## config.mk

```make
export PLATFORM = ihp-sg13g2
export DESIGN_NAME = fetch_unit
export DESIGN_NICKNAME = d
export VERILOG_FILES = /design/src/rtl/fetch_unit.sv
export SDC_FILE = /design/constraint.sdc
export NUM_CORES = 2
export LEC_CHECK = 0
export ABC_CLOCK_PERIOD_IN_PS = 26700
export BUFFER_PORTS_ARGS = -buffer_cell sg13g2_buf_2
export CAP_MARGIN = 30
export CORE_UTILIZATION = 50
export DETAILED_ROUTE_END_ITERATION = 10
export PLACE_DENSITY = 0.75
export SETUP_SLACK_MARGIN = 0.1
export SYNTH_ARGS = -nofsm -noshare
export SYNTH_HDL_FRONTEND = slang
export SYNTH_SLANG_ARGS = --single-unit
```

## constraint.sdc

```tcl
create_clock -name clock -period 26.7 [get_ports clock]
set_input_delay 5.34 -clock clock [delete_from_list [all_inputs] [get_ports clock]]
set_output_delay 5.34 -clock clock [all_outputs]
set_load 0.05 [all_outputs]
```

## src/rtl/fetch_unit.sv

```systemverilog
// Instruction store plus sequential fetch stage: programs are loaded while idle, then
// fetched from address 0 until a halt word (icode 0) or the end of memory.
module fetch_unit #(
  parameter int unsigned ADDR_W = 5
) (
  input  logic              clock,
  input  logic              reset,
  input  logic [ADDR_W-1:0] addr,
  input  logic              wr,
  input  logic [31:0]       wdata,
  input  logic              working,
  input  logic              stall,
  output logic [3:0]        icode,
  output logic [3:0]        ifun,
  output logic [3:0]        rA,
  output logic [3:0]        rB,
  output logic [15:0]       valC,
  output logic [ADDR_W-1:0] ipc,
  output logic              valid,
  output logic              done
);

  localparam int unsigned Depth = 1 << ADDR_W;

  typedef enum logic [1:0] {StIdle, StRun, StHalt} state_e;

  state_e            state_q;
  logic [ADDR_W:0]   pc_q;
  logic [31:0]       ir_q;
  logic [ADDR_W-1:0] ipc_q;
  logic              valid_q;
  logic              done_q;
  logic [31:0]       mem_q [Depth];

  logic [31:0] fetch_word;
  logic        at_end;

  // pc is one bit wider than the address so pc == Depth flags end of memory without wrapping.
  assign fetch_word = mem_q[pc_q[ADDR_W-1:0]];
  assign at_end     = (pc_q == (ADDR_W + 1)'(Depth));

  always_ff @(posedge clock or posedge reset) begin
    if (reset) begin
      state_q <= StIdle;
      pc_q    <= '0;
      ir_q    <= '0;
      ipc_q   <= '0;
      valid_q <= 1'b0;
      done_q  <= 1'b0;
      for (int i = 0; i < Depth; i++) begin
        mem_q[i] <= '0;
      end
    end else begin
      if (state_q == StIdle && wr && !working) begin
        mem_q[addr] <= wdata;
      end

      unique case (state_q)
        StIdle: begin
          if (working) begin
            state_q <= StRun;
            pc_q    <= '0;
            done_q  <= 1'b0;
            valid_q <= 1'b0;
          end
        end
        StRun: begin
          if (!working) begin
            state_q <= StIdle;
            valid_q <= 1'b0;
            done_q  <= 1'b0;
          end else if (stall && valid_q) begin
            // Downstream hold: IR, ipc, pc and valid all keep their values.
          end else if (at_end || fetch_word[31:28] == 4'd0) begin
            state_q <= StHalt;
            valid_q <= 1'b0;
            done_q  <= 1'b1;
          end else begin
            ir_q    <= fetch_word;
            ipc_q   <= pc_q[ADDR_W-1:0];
            valid_q <= 1'b1;
            pc_q    <= pc_q + 1'b1;
          end
        end
        StHalt: begin
          if (!working) begin
            state_q <= StIdle;
            done_q  <= 1'b0;
          end
        end
        default: state_q <= StIdle;
      endcase
    end
  end

  assign icode = ir_q[31:28];
  assign ifun  = ir_q[27:24];
  assign rA    = ir_q[23:20];
  assign rB    = ir_q[19:16];
  assign valC  = ir_q[15:0];
  assign ipc   = ipc_q;
  assign valid = valid_q;
  assign done  = done_q;

endmodule

```

==> flow_summary_export.csv <==
group,metric,value,unit
status,outcome,"complete, but fails checks",
status,violations,"fanout limit",
yosys,synth_top_area_share,58.50,%
sta,hold_violations,0,
pwr,internal-power,4.109,mW
sta,max_slew.worst_pin.slew,964.5,ps
yosys,syn_area,89690,um2
clocking,cts-resized-gates,0,
pwr,vdd_ir_drop_max,0.5738,mV
pwr,p_comb_share,15.9,%
die,start_util,50.55,%
die,io_pins,81,
global_routing,grt_antenna_before_repair,0,
sta,setup_tns,0,ps
critical_path,worst-endpoint-required,26980,ps
routing,viasPerCell,7.969,
clocking,cts_buffers,183,
global_routing,grt_pass1_vias,30300,
clocking,clkSinkCount,1071,
sta,finClkSkew,9.877,ps
yosys,synth_sequential_area_ratio,58.50,%
global_routing,grt_pass1_wl,257500,um
placement,pre_cts_slack,18260,ps
finish,nets,3518,
yosys,synth_largest_area_cell,"dfrbpq_1",
sta,slew_headroom,61.53,%
placement,dp.cells,3291,
clocking,insertion_delay,410,ps
die,rows,111,
yosys,avgSynthCellArea,29.87,um2
die,die_x,458.5,um
placement,numPortBuffers,80,
yosys,ys_types,36,
yosys,yosysMostFrequentCell,"mux2_1",
die,die-area,210200,um2
yosys,ys_ff_latch,1071,
pwr,power_density,50.83,nW/um2
global_routing,grt_overflow,0,
die,die_h,458.5,um
critical_path,cp-start-kind,"input port",
pwr,switching_share,18.34,%
sta,hold_ws,313.4,ps
pwr,p_total,5.039,mW
finish,multi_input_area,33130,um2
critical_path,path_cells,"buf_2 > inv_1 > nor4_1 > and2_1 > nand3_1 > nor3_1 > buf_1 > buf_1 > buf_1 > mux2_1",
routing,drt_wl_total,175200,um
routing,drcViolationCount,0,
finish,antenna_cells,0,
global_routing,grt_max_degree,17,
routing,num_vias,27740,
clocking,tritoncts,"done",
clocking,cts_setup_buffers,0,
placement,dp_hpwl,127300,um
sta,layout_min_cycle_time,8051,ps
sta,rsz0062_at_grt,"no",
finish,syn2layout_area_growth,10.52,%
finish,stdcell_area,99120,um2
yosys,synth_common_cells,"mux2_1, dfrbpq_1, mux4_1",
yosys,synthFlopType,"dfrbpq_1",
critical_path,crit_slowest_cell,"nor3_1",
clocking,clkTransAtPathRegs,20,ps
critical_path,crit_fanout,8,
pwr,power_switching,0.9241,mW
yosys,synth.area.top_cells,"dfrbpq_1, mux2_1, mux4_1",
yosys,synthesis.instances,3003,
sta,finalCritPeriodShare,30.15,%
die,core-area,177400,um2
clocking,htree_levels,5,
yosys,synth.yosys.warnings,1,
finish,fillCellCount,8145,
routing,drt_iter0_drc,1525,
sta,drv_slew,0,
clocking,cts_buffer_depth,4,
clocking,cts_hold_buf,0,
pwr,p_leak,5732,nW
finish,regArea,52470,um2
finish,fin_util,55.87,%
pwr,pwr-share-clk,30.3,%
yosys,syn-num-nets,3045,
placement,gp_congestion,0.4723,
sta,setup_slack,18650,ps
finish,drive_gt1_share,8.187,%
placement,placed_cell_area,90540,um2
pwr,p_seq_share,53.7,%
critical_path,critPathBufInv,5,
die,n_tap_cell,0,
flow_run,drv_cap,0,
critical_path,critPathKind,"input port to flip-flop",
critical_path,crit_top_cell,"buf_1",
sta,fmax,0.1242,GHz
routing,postRouteAntennaNets,0,
critical_path,cpPeakStageDelay,780,ps
sta,drv_fanout,1,
sta,setup_violations,0,
critical_path,end_kind,"flip-flop",
routing,wl_per_cell,50.34,um
critical_path,cp.arrival,8330,ps
global_routing,grt_util_all_layers,10.59,%
finish,stdcell_count,3481,
clocking,clock-root-buffer,"buf_16",
hold_path,holdCritPathClass,"flip-flop to flip-flop",
critical_path,crit_family,"simple AND/OR/NAND/NOR gates",
routing,drt_pass1_iterations,5,
==> placed cells by master (no fill, tap or decap) <==
cell type,count
a21o_1,2
a22oi_1,13
inv_4,2
or3_1,3
dfrbpq_1,1071
nor2_2,1
buf_2,80
nor2_1,28
nand4_1,5
nand2b_1,8
buf_16,189
nand2b_2,1
mux2_2,3
nor2b_1,6
inv_2,1
and2_1,5
o21ai_1,10
or2_1,2
nor4_2,2
nand3_1,7
nor3_1,11
nor3_2,3
mux2_1,1095
nand2_1,25
nor4_1,6
a21oi_1,2
buf_1,570
inv_1,11
nand2_2,1
nand3b_1,1
mux4_1,309
and3_1,2
a221oi_1,4
or4_2,2
==> routing by layer <==
| metal | global-route usage (%) | wire (um) | vias up |
|---|---|---|---|
| Metal1 | - | - | 13270 |
| Metal2 | 25.22 | 90950 | 13960 |
| Metal3 | 17.66 | 80940 | 503 |
| Metal4 | 0.1200 | 3235 | 12 |
| Metal5 | 0 | 96 | - |
==> kinds of logic after synthesis <==
| logic type | synth area share [%] |
|---|---|
| compound gates | 0.3717 |
| buf+inv | 4.558 |
| flops | 58.50 |
| mux | 35.35 |
| simple gates | 1.222 |
==> final cells by class <==
| class | count | area share, % |
|---|---|---|
| Clock inverter | 1 | 0.005491 |
| Sequential cell | 1071 | 52.93 |
| Clock buffer | 189 | 8.649 |
| Timing Repair Buffer | 650 | 4.906 |
| Inverter | 13 | 0.08420 |
| Multi-Input combinational cell | 1557 | 33.42 |
==> flip-flops by register name (all words and copies together), names as in the netlist <==
register / count
done: 1
ipc: 5
ir_q: 32
mem_q: 1024
pc_q: 6
state_q: 2
valid: 1
==> worst register-to-register path, stage by stage (launching register included) <==
cell and delay [ps]:
dfrbpq_1 220, buf_1 190, buf_1 290, buf_1 380, buf_1 400, mux4_1 310
mux2_1 160, nand2b_2 50, nand4_1 260, nor4_2 220, nor2_2 140, buf_1 210
buf_1 240, buf_1 280, buf_1 260, mux2_1 190
==> power by group through the flow <==
stage / Combinational, mW / Clock (mW) / Sequential [mW]
final: 0.802 / 1.53 / 2.71
after CTS: 0.803 / 1.52 / 2.71
after global placement: 0.783 / 0 / 2.71
after detailed placement: 0.798 / 0 / 2.72
after floorplan: 0.663 / 0 / 2.85
after global routing: 0.846 / 1.58 / 2.73
==> final timing paths <==
path,endpoint,cells past startpoint,slack (ps),start
hold / removal,ipc[0],1,310,ipc[0]
setup reg to reg,ir_q[9],15,22780,pc_q[1]
min in group asynchronous,ir_q[20],2,5300,reset
hold reg to reg,ipc[0],1,310,ipc[0]
setup / recovery,mem_q[367],10,18650,wr
max in group asynchronous,mem_q[297],10,19370,reset
(Power assumes the default switching activity.)
